**config.mk**
```make
export PLATFORM = asap7
export DESIGN_NAME = bc_vld_rdy_skid_buf
export DESIGN_NICKNAME = d
export VERILOG_FILES = /design/src/rtl/bc_skid_pkg.sv /design/src/rtl/bc_skid_ctrl.sv /design/src/rtl/bc_vld_rdy_skid_buf.sv
export SDC_FILE = /design/constraint.sdc
export NUM_CORES = 1
export LEC_CHECK = 0
export ABC_AREA = 1
export ABC_CLOCK_PERIOD_IN_PS = 200
export BUFFER_PORTS_ARGS = -buffer_cell BUFx2_ASAP7_75t_R
export CORE_MARGIN = 1
export CORE_UTILIZATION = 55
export CORNER = BC
export CTS_BUF_LIST = BUFx8_ASAP7_75t_R
export DETAILED_ROUTE_END_ITERATION = 16
export PLACE_DENSITY = 0.92
export RECOVER_POWER = 25
export SLEW_MARGIN = 20
export SYNTH_ARGS = -nofsm -noshare
export SYNTH_HDL_FRONTEND = slang
export SYNTH_SLANG_ARGS = --single-unit
export TNS_END_PERCENT = 1
```
**constraint.sdc**
```tcl
# times in ps, capacitances in fF
create_clock -name clk -period 200 [get_ports clk]
set_input_delay 30 -clock clk [delete_from_list [all_inputs] [get_ports clk]]
set_output_delay 30 -clock clk [all_outputs]
set_load 5 [all_outputs]
```
**src/rtl/bc_skid_pkg.sv**
```systemverilog
// Shared types for the two-entry valid/ready skid slice.
// Holds the controller state encoding, the main-register source select
// and the occupancy constants reported on oCnt.
package bc_skid_pkg;

  typedef enum logic [1:0] {
    EMPTY = 2'd0,
    BUSY  = 2'd1,
    FULL  = 2'd2
  } skid_state_t;

  // Source of the next main-register value.
  typedef enum logic {
    SEL_IN   = 1'b0,
    SEL_SKID = 1'b1
  } main_sel_t;

  localparam logic [1:0] CNT_EMPTY = 2'd0;
  localparam logic [1:0] CNT_BUSY  = 2'd1;
  localparam logic [1:0] CNT_FULL  = 2'd2;

  function automatic logic [1:0] occupancy(input skid_state_t s);
    case (s)
      BUSY:    return CNT_BUSY;
      FULL:    return CNT_FULL;
      default: return CNT_EMPTY;
    endcase
  endfunction

endpackage

```
**src/rtl/bc_skid_ctrl.sv**
```systemverilog
// Skid-slice controller: EMPTY/BUSY/FULL FSM plus registered handshake flags.
// Latency: flags are flopped from the next state, so they describe the slice after each edge.
// Backpressure: o_rdy drops on the edge that fills the skid entry and returns on the edge leaving FULL.
// Ports: i_vld/i_rdy handshake inputs; o_rdy/o_vld/o_cnt registered outputs;
//        main_ld/main_sel/skid_ld steer the two data registers in the top.
module bc_skid_ctrl
  import bc_skid_pkg::*;
(
  input  logic       clk,
  input  logic       rst,
  input  logic       i_vld,
  input  logic       i_rdy,
  output logic       o_rdy,
  output logic       o_vld,
  output logic [1:0] o_cnt,
  output logic       main_ld,
  output main_sel_t  main_sel,
  output logic       skid_ld
);

  skid_state_t state_q, state_d;
  logic        init_done_q, init_done_d;
  logic        rdy_q, rdy_d;
  logic        vld_q, vld_d;
  logic [1:0]  cnt_q, cnt_d;
  logic        in_fire, out_fire;

  assign in_fire  = i_vld & rdy_q;
  assign out_fire = vld_q & i_rdy;

  always_comb begin
    state_d  = state_q;
    main_ld  = 1'b0;
    main_sel = SEL_IN;
    skid_ld  = 1'b0;
    case (state_q)
      EMPTY: begin
        if (in_fire) begin
          state_d = BUSY;
          main_ld = 1'b1;
        end
      end
      BUSY: begin
        if (in_fire && out_fire) begin
          main_ld = 1'b1;
        end else if (in_fire) begin
          // Downstream stalled: park the new word in the skid entry.
          state_d = FULL;
          skid_ld = 1'b1;
        end else if (out_fire) begin
          state_d = EMPTY;
        end
      end
      FULL: begin
        // rdy_q is low here, so only the drain can happen.
        if (out_fire) begin
          state_d  = BUSY;
          main_ld  = 1'b1;
          main_sel = SEL_SKID;
        end
      end
      default: state_d = EMPTY;
    endcase

    // Any edge out of reset completes initialisation; ready stays low until then.
    init_done_d = 1'b1;
    rdy_d       = init_done_d & (state_d != FULL);
    vld_d       = (state_d != EMPTY);
    cnt_d       = occupancy(state_d);
  end

  always_ff @(posedge clk or negedge rst) begin
    if (!rst) begin
      state_q     <= EMPTY;
      init_done_q <= 1'b0;
      rdy_q       <= 1'b0;
      vld_q       <= 1'b0;
      cnt_q       <= CNT_EMPTY;
    end else begin
      state_q     <= state_d;
      init_done_q <= init_done_d;
      rdy_q       <= rdy_d;
      vld_q       <= vld_d;
      cnt_q       <= cnt_d;
    end
  end

  assign o_rdy = rdy_q & init_done_q;
  assign o_vld = vld_q;
  assign o_cnt = cnt_q;

endmodule

```
**src/rtl/bc_vld_rdy_skid_buf.sv**
```systemverilog
// Two-entry valid/ready register slice; both forward data and ready are flopped.
// Latency: one cycle; sustains one transfer per cycle while downstream is ready.
// Backpressure: accepts at most one extra word after iRdy drops, then deasserts oRdy.
// Ports: clk; rst (async, active low); iVld/iDat/oRdy upstream; oVld/oDat/iRdy downstream;
//        oCnt occupancy (0..2).
module bc_vld_rdy_skid_buf
  import bc_skid_pkg::*;
#(
  parameter int          WIDTH    = 32,
  parameter logic [31:0] INI_DATA = 32'h0
) (
  input  logic             clk,
  input  logic             rst,
  input  logic             iVld,
  input  logic [WIDTH-1:0] iDat,
  output logic             oRdy,
  output logic             oVld,
  output logic [WIDTH-1:0] oDat,
  input  logic             iRdy,
  output logic [1:0]       oCnt
);

  localparam logic [WIDTH-1:0] INI_W = WIDTH'(INI_DATA);

  logic             main_ld;
  logic             skid_ld;
  main_sel_t        main_sel;
  logic [WIDTH-1:0] main_q, main_d;
  logic [WIDTH-1:0] skid_q, skid_d;

  bc_skid_ctrl u_ctrl (
    .clk      (clk),
    .rst      (rst),
    .i_vld    (iVld),
    .i_rdy    (iRdy),
    .o_rdy    (oRdy),
    .o_vld    (oVld),
    .o_cnt    (oCnt),
    .main_ld  (main_ld),
    .main_sel (main_sel),
    .skid_ld  (skid_ld)
  );

  always_comb begin
    main_d = (main_sel == SEL_SKID) ? skid_q : iDat;
    skid_d = iDat;
  end

  // Enable registers: contents change only on the load strobes from the controller.
  always_ff @(posedge clk or negedge rst) begin
    if (!rst) begin
      main_q <= INI_W;
    end else if (main_ld) begin
      main_q <= main_d;
    end
  end

  always_ff @(posedge clk or negedge rst) begin
    if (!rst) begin
      skid_q <= INI_W;
    end else if (skid_ld) begin
      skid_q <= skid_d;
    end
  end

  assign oDat = main_q;

endmodule
```
=== Yosys cells after proc, flatten, opt, wreduce, memory -nomap -nowiden ===
Index checks and enable logic that the tools add are counted.

* Word-level logic and storage cells: 33
* Register bits after elaboration: 71

* Reduce and logical (&&, ||, !) cells: 3
* Equality and inequality tests: 5
* Bitwise logic cells: 3
* Muxes and demuxes: 15

{| class="wikitable"
|+ Operators by type and width
! cell !! number
|-
| $mux W32 || 1
|-
| $mux W2 || 5
|-
| $mux W1 || 6
|-
| $pmux W2 S3 || 1
|-
| $eq A2 B1 Y1 const B || 2
|-
| $eq A2 B2 Y1 const B || 2
|-
| $pmux W2 S2 || 1
|-
| $and A1 B1 Y1 || 3
|-
| $pmux W1 S3 || 1
|-
| $logic_not A2 Y1 || 1
|-
| $ne A2 B2 Y1 const B || 1
|-
| $reduce_bool A2 Y1 || 1
|-
| $logic_and A1 B1 Y1 || 1
|}

=== Longest topological paths before layout ===
Gate-level depths: netlist of the first run.

* Depth after elaboration: 7
* Mapped depth: 8
* Gate-level depth less buffers: 7

=== Cells and area by module ===
From an unflattened synthesis of the first run, not the netlist that was laid out.

* Cells, all modules: 377
* Area total of the unflattened synthesis: 57.197 um^2

{| class="wikitable"
|+ Modules (own cells, without submodules)
! module !! cells each !! seq. area each (um^2) !! area each (um^2) !! instances
|-
| bc_vld_rdy_skid_buf || 344 || 24.261 || 52.721 || 1
|-
| bc_skid_ctrl || 33 || 1.895 || 4.476 || 1
|}

=== Least setup slack after synthesis of the first run ===
OpenSTA, ideal clock, no wires.

* Kind: register to register
* From: register u_ctrl.state_q[0]
* To: register skid_q[0]
* Clock period less this slack: 188.5 ps
* Setup slack: 11.5 ps
* Data arrival time: 173.8 ps
* Stages on the path, launching flop included: 8
* Library setup time: 14.7 ps
* Cell sequence: DFFASRHQNx1 > INVx2 > NAND2x1 > NOR2x1 > NAND2x2 > BUFx3 > NAND2x1 > OA21x2

* Longest elaborated chain between the ends: 2

{| class="wikitable"
|+ RTL lines
! item !! RTL line !! RTL
|-
| from (decl) || bc_skid_ctrl.sv:21 || <nowiki>skid_state_t state_q, state_d;</nowiki>
|-
| from (signal assigned) || bc_skid_ctrl.sv:80 || <nowiki>state_q <= state_d;</nowiki>
|-
| $eq A2 B1 Y1 || bc_skid_ctrl.sv:36 || <nowiki>case (state_q)</nowiki>
|-
| $mux W1 || bc_skid_ctrl.sv:36 ||
|-
| to (signal assigned) || bc_vld_rdy_skid_buf.sv:62 || <nowiki>skid_q <= skid_d;</nowiki>
|-
| to (decl) || bc_vld_rdy_skid_buf.sv:29 || <nowiki>logic [WIDTH-1:0] skid_q, skid_d;</nowiki>
|}

Every way passes these cells.
A chain may end at the register's enable or synchronous reset.

=== Worst setup path in the final report of the first run ===
* From: register u_ctrl.state_q[0]
* To: register skid_q[16]

Same word-level chain as after synthesis.

==> impl_metrics.ini, run 1 <==
[layout]
final_layout_size_suffix_gt1_share_pct = 27.00
final_cell_count_no_fill = 598
antenna_cells = 0
syn_to_final_growth_pct = 22.79
layout.nets = 558
fillCellCount = 490
seq_area_um2 = 26.16
multi_input_area_um2 = 24.44

[synthesis]
synth_sequential_area_ratio_pct = 48.33
synth_comb_area_leader = simple AND/OR/NAND/NOR gates
yosysWarnings = 1
synth.distinct_cells = 15
postSynthCellCount = 378
syn-cell-area_um2 = 54.12
synth_ff_type = DFFASRHQNx1
synth_compound_area_share_pct = 20.69
ys_top_cells_by_area = DFFASRHQNx1 (48%), NAND2x1 (22%), OAI21x1 (14%), OA21x2 (6.0%), INVx1 (2.9%)
syn_area_per_cell_um2 = 0.1432
synth_commonest_cells = NAND2x1 (134), DFFASRHQNx1 (69), OAI21x1 (66), INVx1 (36), OA21x2 (32)
synth_most_common_cell = NAND2x1
yosys.area_share.simple_pct = 24.16
synth_top_area_cell = DFFASRHQNx1
ys_async_sr_fraction_pct = 100.0
ys_ff_latch = 69
synthDominantCellAreaShare_pct = 48.33
synth_xor_area_share_pct = 0.2963
synth_fa_ha_area_share_pct = 0

[clock_tree]
cts_max_level = 3
clockBufferDepth = 2
cts.sinks = 69
clk_latency_ps = 40
cts_buffers = 9
clk_pin_slew_ps = 14
cts_root_buf = BUFx8
post_cts_resized = 0
cts_tree = done

[floorplanning]
die_x_um = 11.92
dieArea_um2 = 142.1
initial_core_util_pct = 56.34
ioPinCount = 72
core_um2 = 96.05
std_cell_rows = 36
die_h_um = 11.92

[sta]
finClkSkew_ps = 2.126
fmax_mhz = 5139
rsz0062_at_grt = false
hold_violations = 0
fin_crit_ps = 194.6
max_slew_margin_pct = 66.81
tns_ps = 0
finalSetupViolations = 0
tightestPinTransition_ps = 106.2
drv_slew = 0
period_share_pct = 97.29

[global_routing]
grt_overflow = 0
grt_pass1_vias = 3598
grt_max_degree = 35
grt_usage_pct = 9.258
grt_pass1_wl_mm = 1.686

[place]
portBuffers = 71
dpl.cell_count = 582
hpwl_um = 731.2
routabilityCongestion = 0.5324

[drt]
vias = 3742
wl_m2_um = 333
wl_m3_um = 530
drtPass1Iterations = 3
routed-wl-m4_um = 113
post-route-drc-count = 0
drtIter0Drc = 70
wl_per_cell_um = 1.701
routed_via_density = 6.258
routed_wl_mm = 1.017
ant_nets = 0

[job]
drv_cap = 0

[critical_path]
worst-endpoint-arrival_ps = 220
worstSetupPathType = flop to flop
reg2reg_slack_ps = 5
worst_ep_required_time_ps = 226
startpoint_type = flop
critPathMaxFanout = 34
endpoint_kind = flop

[hold_path]
hp-class = input pin to flop

[run_status]
status = complete, no violations

[power_and_ir_drop]
power_density_nw_per_um2 = 47120
peakVddDrop_uv = 15010
p_leak_nw = 31.70
p_total_mw = 3.132
-- worst max-delay path: stages (launching register included) --
cell         delay [ps]
DFFASRHQNx1          58
INVx2                16
NAND2x1              13
NOR2x1               14
NAND2x2              10
BUFx6f               21
NAND2x1              15
OA21x2               17
-- routing by layer --
| metal | track usage, % | share of wire (%) | vias to the layer above |
|---|---|---|---|
| M4 | 3.152 | 11 | 48 |
| M6 | 0 | 0 | 0 |
| M1 | - | - | 1393 |
| M5 | 2.636 | 3.9 | 0 |
| M2 | 20.47 | 33 | 2047 |
| M7 | 0 | 0 | - |
| M3 | 19.11 | 52 | 254 |
-- layout make-up --
cell class                 instances  share of cell area, %
tap                               72                  3.159
sequential                        69                  39.36
inverter                          40                  2.720
clock buffer                       9                  2.369
timing repair buffer              85                  10.29
clock inverter                     6                 0.7240
tie                               70                  4.607
multi-input combinational        247                  36.77
-- cells by family (layout without fill, tap and decap cells) --
| kind of cell | Yosys count | after routing |
|---|---|---|
| and+or+nand+nor | 146 | 146 |
| AOI/OAI and AO/OA | 100 | 100 |
| DFF | 69 | 69 |
| buffers and inverters | 61 | 140 |
| other | 1 | 70 |
| xor gates and xnor gates | 1 | 1 |
-- power breakdown --
part           internal, mW  switching, mW
registers             0.902          0.167
clock network         0.220          0.208
logic                 0.604           1.03
-- path summary, 6_finish.rpt --
check,startpoint,endpoint,cells after the start
setup reg to reg,u_ctrl.state_q[0]$_DFF_PN0_,skid_q[16]$_DFFE_PN0P_,7
hold / removal,iDat[30],skid_q[30]$_DFFE_PN0P_,2
hold reg to reg,oDat[29]$_DFFE_PN0P_,oDat[29]$_DFFE_PN0P_,3
max in group asynchronous,rst,skid_q[15]$_DFFE_PN0P_,3
min in group asynchronous,rst,u_ctrl.init_done_q$_DFF_PN0_,2
setup / recovery,u_ctrl.state_q[0]$_DFF_PN0_,skid_q[16]$_DFFE_PN0P_,7
-- layout by cell type, fill, tap and decap left out, drive strengths merged --
| cell | n |
|---|---|
| AND2 | 1 |
| NOR2 | 6 |
| BUF | 94 |
| OAI21 | 66 |
| TIEHI | 70 |
| XOR2 | 1 |
| DFFASRHQN | 69 |
| AOI21 | 2 |
| INV | 46 |
| NAND3 | 1 |
| NAND2 | 138 |
| OA21 | 32 |
-- flip-flops by register name (all words and copies together) (netlist names) --
register            flops
oDat                   32
u_ctrl.init_done_q      1
u_ctrl.rdy_q            1
u_ctrl.o_vld            1
u_ctrl.state_q          1
u_ctrl.o_cnt            1
skid_q                 32
-- through the flow --
stage | util (%) | cell area, um^2 | hold slack (ps) | setup WS, ps
2_1_floorplan | - | 57.14 | 13.10 | 11.50
3_3_place_gp | 67.05 | 64.40 | 38.38 | 23.07
3_5_place_dp | 67.05 | 64.40 | 38.52 | 18.26
4_1_cts | 69.26 | 66.53 | 4.839 | 13.94
5_1_grt | 69.19 | 66.46 | 3.215 | 3.131
6_report | 69.19 | 66.46 | 4.055 | 5.425
-- repair_timing --
| item | in CTS | in global routing |
|---|---|---|
| hold buffers | 1 | 0 |
| setup buffers | 0 | 0 |
| endpoints found under the hold margin | 16 | 0 |
(Power assumes the default switching activity.)
==> inputs of run 2 (changes only) <==
--- a/config.mk
+++ b/config.mk
@@ -15,6 +15,7 @@
 export DETAILED_ROUTE_END_ITERATION = 16
 export PLACE_DENSITY = 0.92
 export RECOVER_POWER = 25
+export REMOVE_ABC_BUFFERS = 1
 export SLEW_MARGIN = 20
 export SYNTH_ARGS = -nofsm -noshare
 export SYNTH_HDL_FRONTEND = slang
==> impl_metrics.ini, run 2 (synthesized netlist as in run 1, its figures left out) <==
[clock_tree]
post_cts_resized = 0
cts_tree = done
cts.sinks = 69
cts_root_buf = BUFx8
cts_buffers = 9
cts_setup_buffers = 0
cts_max_level = 3
holdBufCountCts = 0
clockBufferDepth = 2
clk_pin_slew_ps = 13
clk_latency_ps = 40

[critical_path]
worst_ep_required_time_ps = 226
endpoint_kind = flop
r2r_end = skid_q[15]$_DFFE_PN0P_
reg2reg_slack_ps = 0.2
startpoint_type = flop
rr_startpoint = u_ctrl.state_q[0]$_DFF_PN0_
worst-endpoint-arrival_ps = 225
critPathMaxFanout = 32
rr_worst_depth = 7
worstSetupPathType = flop to flop

[drt]
routed_wl_um = 998
wl_per_cell_um = 1.666
vias = 3708
drtIter0Drc = 109
ant_nets = 0
drtPass1Iterations = 2
routed_via_density = 6.190
post-route-drc-count = 0

[hold_path]
holdPathEnd = skid_q[5]$_DFFE_PN0P_
hp-start = iDat[5]
hp-class = input pin to flop
min_path_cells = 2

[global_routing]
grt_pass1_vias = 3623
grt_usage_pct = 9.248
grt_max_degree = 70
grt_overflow = 0
grt_pass1_wl_mm = 1.674

[sta]
finClkSkew_ps = 2.268
tightestPinTransition_ps = 236.7
period_share_pct = 99.89
drv_slew = 0
finalSetupViolations = 0
fin_crit_ps = 199.8
fmax_mhz = 5005
rsz0062_at_grt = false
timing.final.ws_setup_ps = 0.2190
max_slew_margin_pct = 26.03
hold_violations = 0
timing.hold.ws_ps = 5.457

[layout]
layout_commonest_cell = NAND2x1
layout.nets = 558
fillCellCount = 511
antenna_cells = 0
final_layout_size_suffix_gt1_share_pct = 26.94
syn_to_final_growth_pct = 22.87
final_area_um2 = 66.50
final_cell_mix = NAND2x1 (134), BUFx2 (72), TIEHIx1 (70)

[power_and_ir_drop]
peakVddDrop_uv = 12930
switching_share_pct = 44.85
power_frac_clock_pct = 13.7
switchingPower_mw = 1.406
intPower_mw = 1.729
seq_power_share_pct = 34.2
p_leak_nw = 31.90
combPwrFrac_pct = 52.2
power_density_nw_per_um2 = 47140

[floorplanning]
std_cell_rows = 36
die_x_um = 11.92
core_um2 = 96.05
dieArea_um2 = 142.1
die_h_um = 11.92
initial_core_util_pct = 56.34
ioPinCount = 72

[job]
drv_cap = 0

[run_status]
status = complete, no violations

[place]
place_ws_ps = 16.20
portBuffers = 71
hpwl_um = 701.1
routabilityCongestion = 0.5413
placed_area_um2 = 64.49
run 2: changes by cell type in the layout (fill, tap and decap cells not counted):
cell / before / now
BUFx2: 73 / 72
INVx5: 2 / 1
INVx2: 5 / 4
INVx1: 36 / 37
BUFx3: 4 / 5
INVx3: 3 / 5
run 2: cell type report:
| class | instances | area (um^2) | share of cell area, % |
|---|---|---|---|
| tap | 72 | 2.100 | 3.157 |
| clock buffer | 9 | 1.575 | 2.368 |
| clock inverter | 7 | 0.5103 | 0.7674 |
| timing repair buffer | 85 | 6.853 | 10.30 |
| inverter | 40 | 1.808 | 2.719 |
| sequential | 69 | 26.16 | 39.33 |
| multi-input combinational | 247 | 24.44 | 36.75 |
| tie | 70 | 3.062 | 4.604 |
run 2: power by group through the flow:
stage | Clock [mW] | Sequential, mW | Combinational, mW
after floorplan | 0 | 1.06 | 1.32
after global placement | 0 | 1.07 | 1.61
after detailed placement | 0 | 1.08 | 1.63
after CTS | 0.430 | 1.07 | 1.64
after global routing | 0.447 | 1.09 | 1.70
final | 0.429 | 1.07 | 1.63
run 2: how the worst max path moves through the flow:
stage                           startpoint                endpoint  slack (ps)
2_1_floorplan    u_ctrl.o_cnt[1]$_DFF_PN0_     oDat[0]$_DFFE_PN0P_         -99
3_3_place_gp   u_ctrl.state_q[0]$_DFF_PN0_     oDat[5]$_DFFE_PN0P_          21
3_5_place_dp   u_ctrl.state_q[0]$_DFF_PN0_     oDat[5]$_DFFE_PN0P_          16
4_1_cts        u_ctrl.state_q[0]$_DFF_PN0_    oDat[22]$_DFFE_PN0P_          11
5_1_grt        u_ctrl.state_q[0]$_DFF_PN0_  skid_q[17]$_DFFE_PN0P_           2
6_report       u_ctrl.state_q[0]$_DFF_PN0_  skid_q[15]$_DFFE_PN0P_         0.2
run 2: metrics by stage:
stage                     total power, mW  util (%)  TNS (ps)  instances
final                               3.135     69.23         0        599
after floorplan                     2.379         -     -5703        426
after CTS                           3.143     69.31         0        599
after global routing                3.237     69.23         0        599
after detailed placement            2.713     67.14         0        583
after global placement              2.683     67.14         0        583
run 2: layer usage:
metal  track usage, %  routed length, um  vias to the layer above
M1                  -                  -                     1394
M2              21.58                340                     2015
M3              17.73                481                      255
M4              3.326                132                       44
M5              2.995                 43                        0
M6                  0                  0                        0
M7                  0                  0                        -
run 2: critical path, stage by stage, from the launching register on:
cell         delay, ps
DFFASRHQNx1         59
INVx2               16
NAND2x1             13
NOR2x1              14
NAND2x2             10
BUFx6f              19
NAND2x1             17
OA21x2              18
==> inputs of run 3 (changes only) <==
--- a/config.mk
+++ b/config.mk
@@ -7,13 +7,13 @@
 export LEC_CHECK = 0
 export ABC_AREA = 1
 export ABC_CLOCK_PERIOD_IN_PS = 200
-export BUFFER_PORTS_ARGS = -buffer_cell BUFx2_ASAP7_75t_R
 export CORE_MARGIN = 1
 export CORE_UTILIZATION = 55
 export CORNER = BC
 export CTS_BUF_LIST = BUFx8_ASAP7_75t_R
 export DETAILED_ROUTE_END_ITERATION = 16
-export PLACE_DENSITY = 0.92
+export DONT_BUFFER_PORTS = 1
+export PLACE_DENSITY = 0.85
 export RECOVER_POWER = 25
 export REMOVE_ABC_BUFFERS = 1
 export SLEW_MARGIN = 20
==> impl_metrics.ini, run 3 (synthesized netlist as in run 1, its figures left out) <==
[run_status]
status = complete, no violations

[place]
placed_area_um2 = 59.34
dpl.cell_count = 513
hpwl_um = 660
portBuffers = 0
routabilityCongestion = 0.5319

[critical_path]
crit_start = u_ctrl.state_q[0]$_DFF_PN0_
critPathMaxFanout = 22
r2r_end = skid_q[20]$_DFFE_PN0P_
cpMostUsedCell = NAND2x1
crit_path_end = skid_q[20]$_DFFE_PN0P_
cp_cell_sequence = INVx2 -> NAND2x1 -> NOR2x1 -> NAND2x2 -> BUFx6f -> NAND2x1 -> OA21x2
worst-endpoint-arrival_ps = 216
cp_slowest_cell = DFFASRHQNx1
reg2reg_slack_ps = 9
worstSetupPathType = flop to flop
max_stage_delay_ps = 59
rr_startpoint = u_ctrl.state_q[0]$_DFF_PN0_
startpoint_type = flop
crit_family = flip-flops
endpoint_kind = flop
rr_worst_depth = 7
worst_ep_required_time_ps = 225
crit_cells = 7
cp.buffers_inverters = 2

[layout]
fillCellCount = 499
layout_commonest_cell = NAND2x1
final_cell_count_no_fill = 563
antenna_cells = 0
final_area_um2 = 64.02
syn_to_final_growth_pct = 18.29
layout.nets = 523
final_cell_mix = NAND2x1 (134), TIEHIx1 (70), DFFASRHQNx1 (69)
fin_util_pct = 66.65
final_layout_size_suffix_gt1_share_pct = 21.18

[sta]
rsz0062_at_grt = false
period_share_pct = 95.48
drv_slew = 0
fin_crit_ps = 191.0
finalSetupViolations = 0
tns_ps = 0
finClkSkew_ps = 2.449
hold_violations = 0
timing.hold.ws_ps = 0.04541
tightestPinTransition_ps = 239.6
max_slew_margin_pct = 25.12
fmax_mhz = 5237

[floorplanning]
initial_core_util_pct = 56.34
std_cell_rows = 36
dieArea_um2 = 142.1
ioPinCount = 72
core_um2 = 96.05
die_x_um = 11.92
die_h_um = 11.92

[drt]
wl_m2_um = 353
ant_nets = 0
wl_m3_um = 496
post-route-drc-count = 0
routed_via_density = 6.401
routed_wl_mm = 1.011
drtIter0Drc = 54
drtPass1Iterations = 3
wl_per_cell_um = 1.796
vias = 3604
routed-wl-m4_um = 116

[global_routing]
grt_overflow = 0
grt_pass1_vias = 3451
grt_usage_pct = 9.191
grt_max_degree = 70
grt_pass1_wl_mm = 1.666

[clock_tree]
cts.sinks = 69
clk_latency_ps = 39
clk_pin_slew_ps = 12
cts_root_buf = BUFx8
clockBufferDepth = 2
cts_max_level = 3
cts_tree = done
cts_buffers = 9

[power_and_ir_drop]
power_density_nw_per_um2 = 46870
peakVddDrop_uv = 12000
p_leak_nw = 30.59

[hold_path]
hp-class = input pin to flop

[job]
drv_cap = 0
==> run 3: final cells by class <==
cell class	instances	area, um^2	area share (%)
clock buffer	11	1.925	3.006
tap	72	2.100	3.279
inverter	40	1.808	2.824
timing repair buffer	50	4.330	6.764
sequential	69	26.16	40.86
tie	70	3.062	4.783
multi-input combinational	247	24.44	38.17
clock inverter	4	0.2041	0.3188
==> run 3: stage by stage <==
step | setup WS, ps | power (mW)
floorplan | -99.38 | 2.379
global placement | 19.32 | 2.523
detailed placement | 15.60 | 2.545
CTS | 13.46 | 3.010
global route | 5.248 | 3.099
finish | 9.039 | 3.000
==> run 3: where the power goes <==
part | switching, mW | internal, mW
clock network | 0.185 | 0.253
logic | 0.988 | 0.504
registers | 0.165 | 0.905
total | 1.34 | 1.66
==> run 3: worst min-delay path by stage <==
stage / startpoint / end / slack, ps / depth (start not counted)
floorplan: rst / oDat[0]$_DFFE_PN0P_ / 13 / 0
global placement: rst / skid_q[3]$_DFFE_PN0P_ / 14 / 0
detailed placement: rst / oDat[3]$_DFFE_PN0P_ / 14 / 0
CTS: iDat[24] / oDat[24]$_DFFE_PN0P_ / 0.01 / 4
global route: iDat[22] / oDat[22]$_DFFE_PN0P_ / 0.5 / 4
finish: iDat[0] / oDat[0]$_DFFE_PN0P_ / 0.05 / 4
==> run 3: what timing repair did <==
| item | 4_1_cts | 5_1_grt |
|---|---|---|
| setup endpoints to repair | 0 | 0 |
| gates resized for setup | 0 | 0 |
| hold buffers | 34 | 1 |
| hold endpoints to repair | 101 | 1 |
| setup buffers | 0 | 0 |
==> run 3: metal layers <==
metal	global-route usage (%)	share of wire [%]
M2	20.93	35
M3	18.22	49
M4	3.673	11
M5	2.396	4.5
M6	0	0
M7	0	0
==> run 3: tightest hold or removal path, cell delays in order <==
cell     delay [ps]
OAI21x1           3
OAI21x1           5
NAND2x1           8
NAND2x1           6
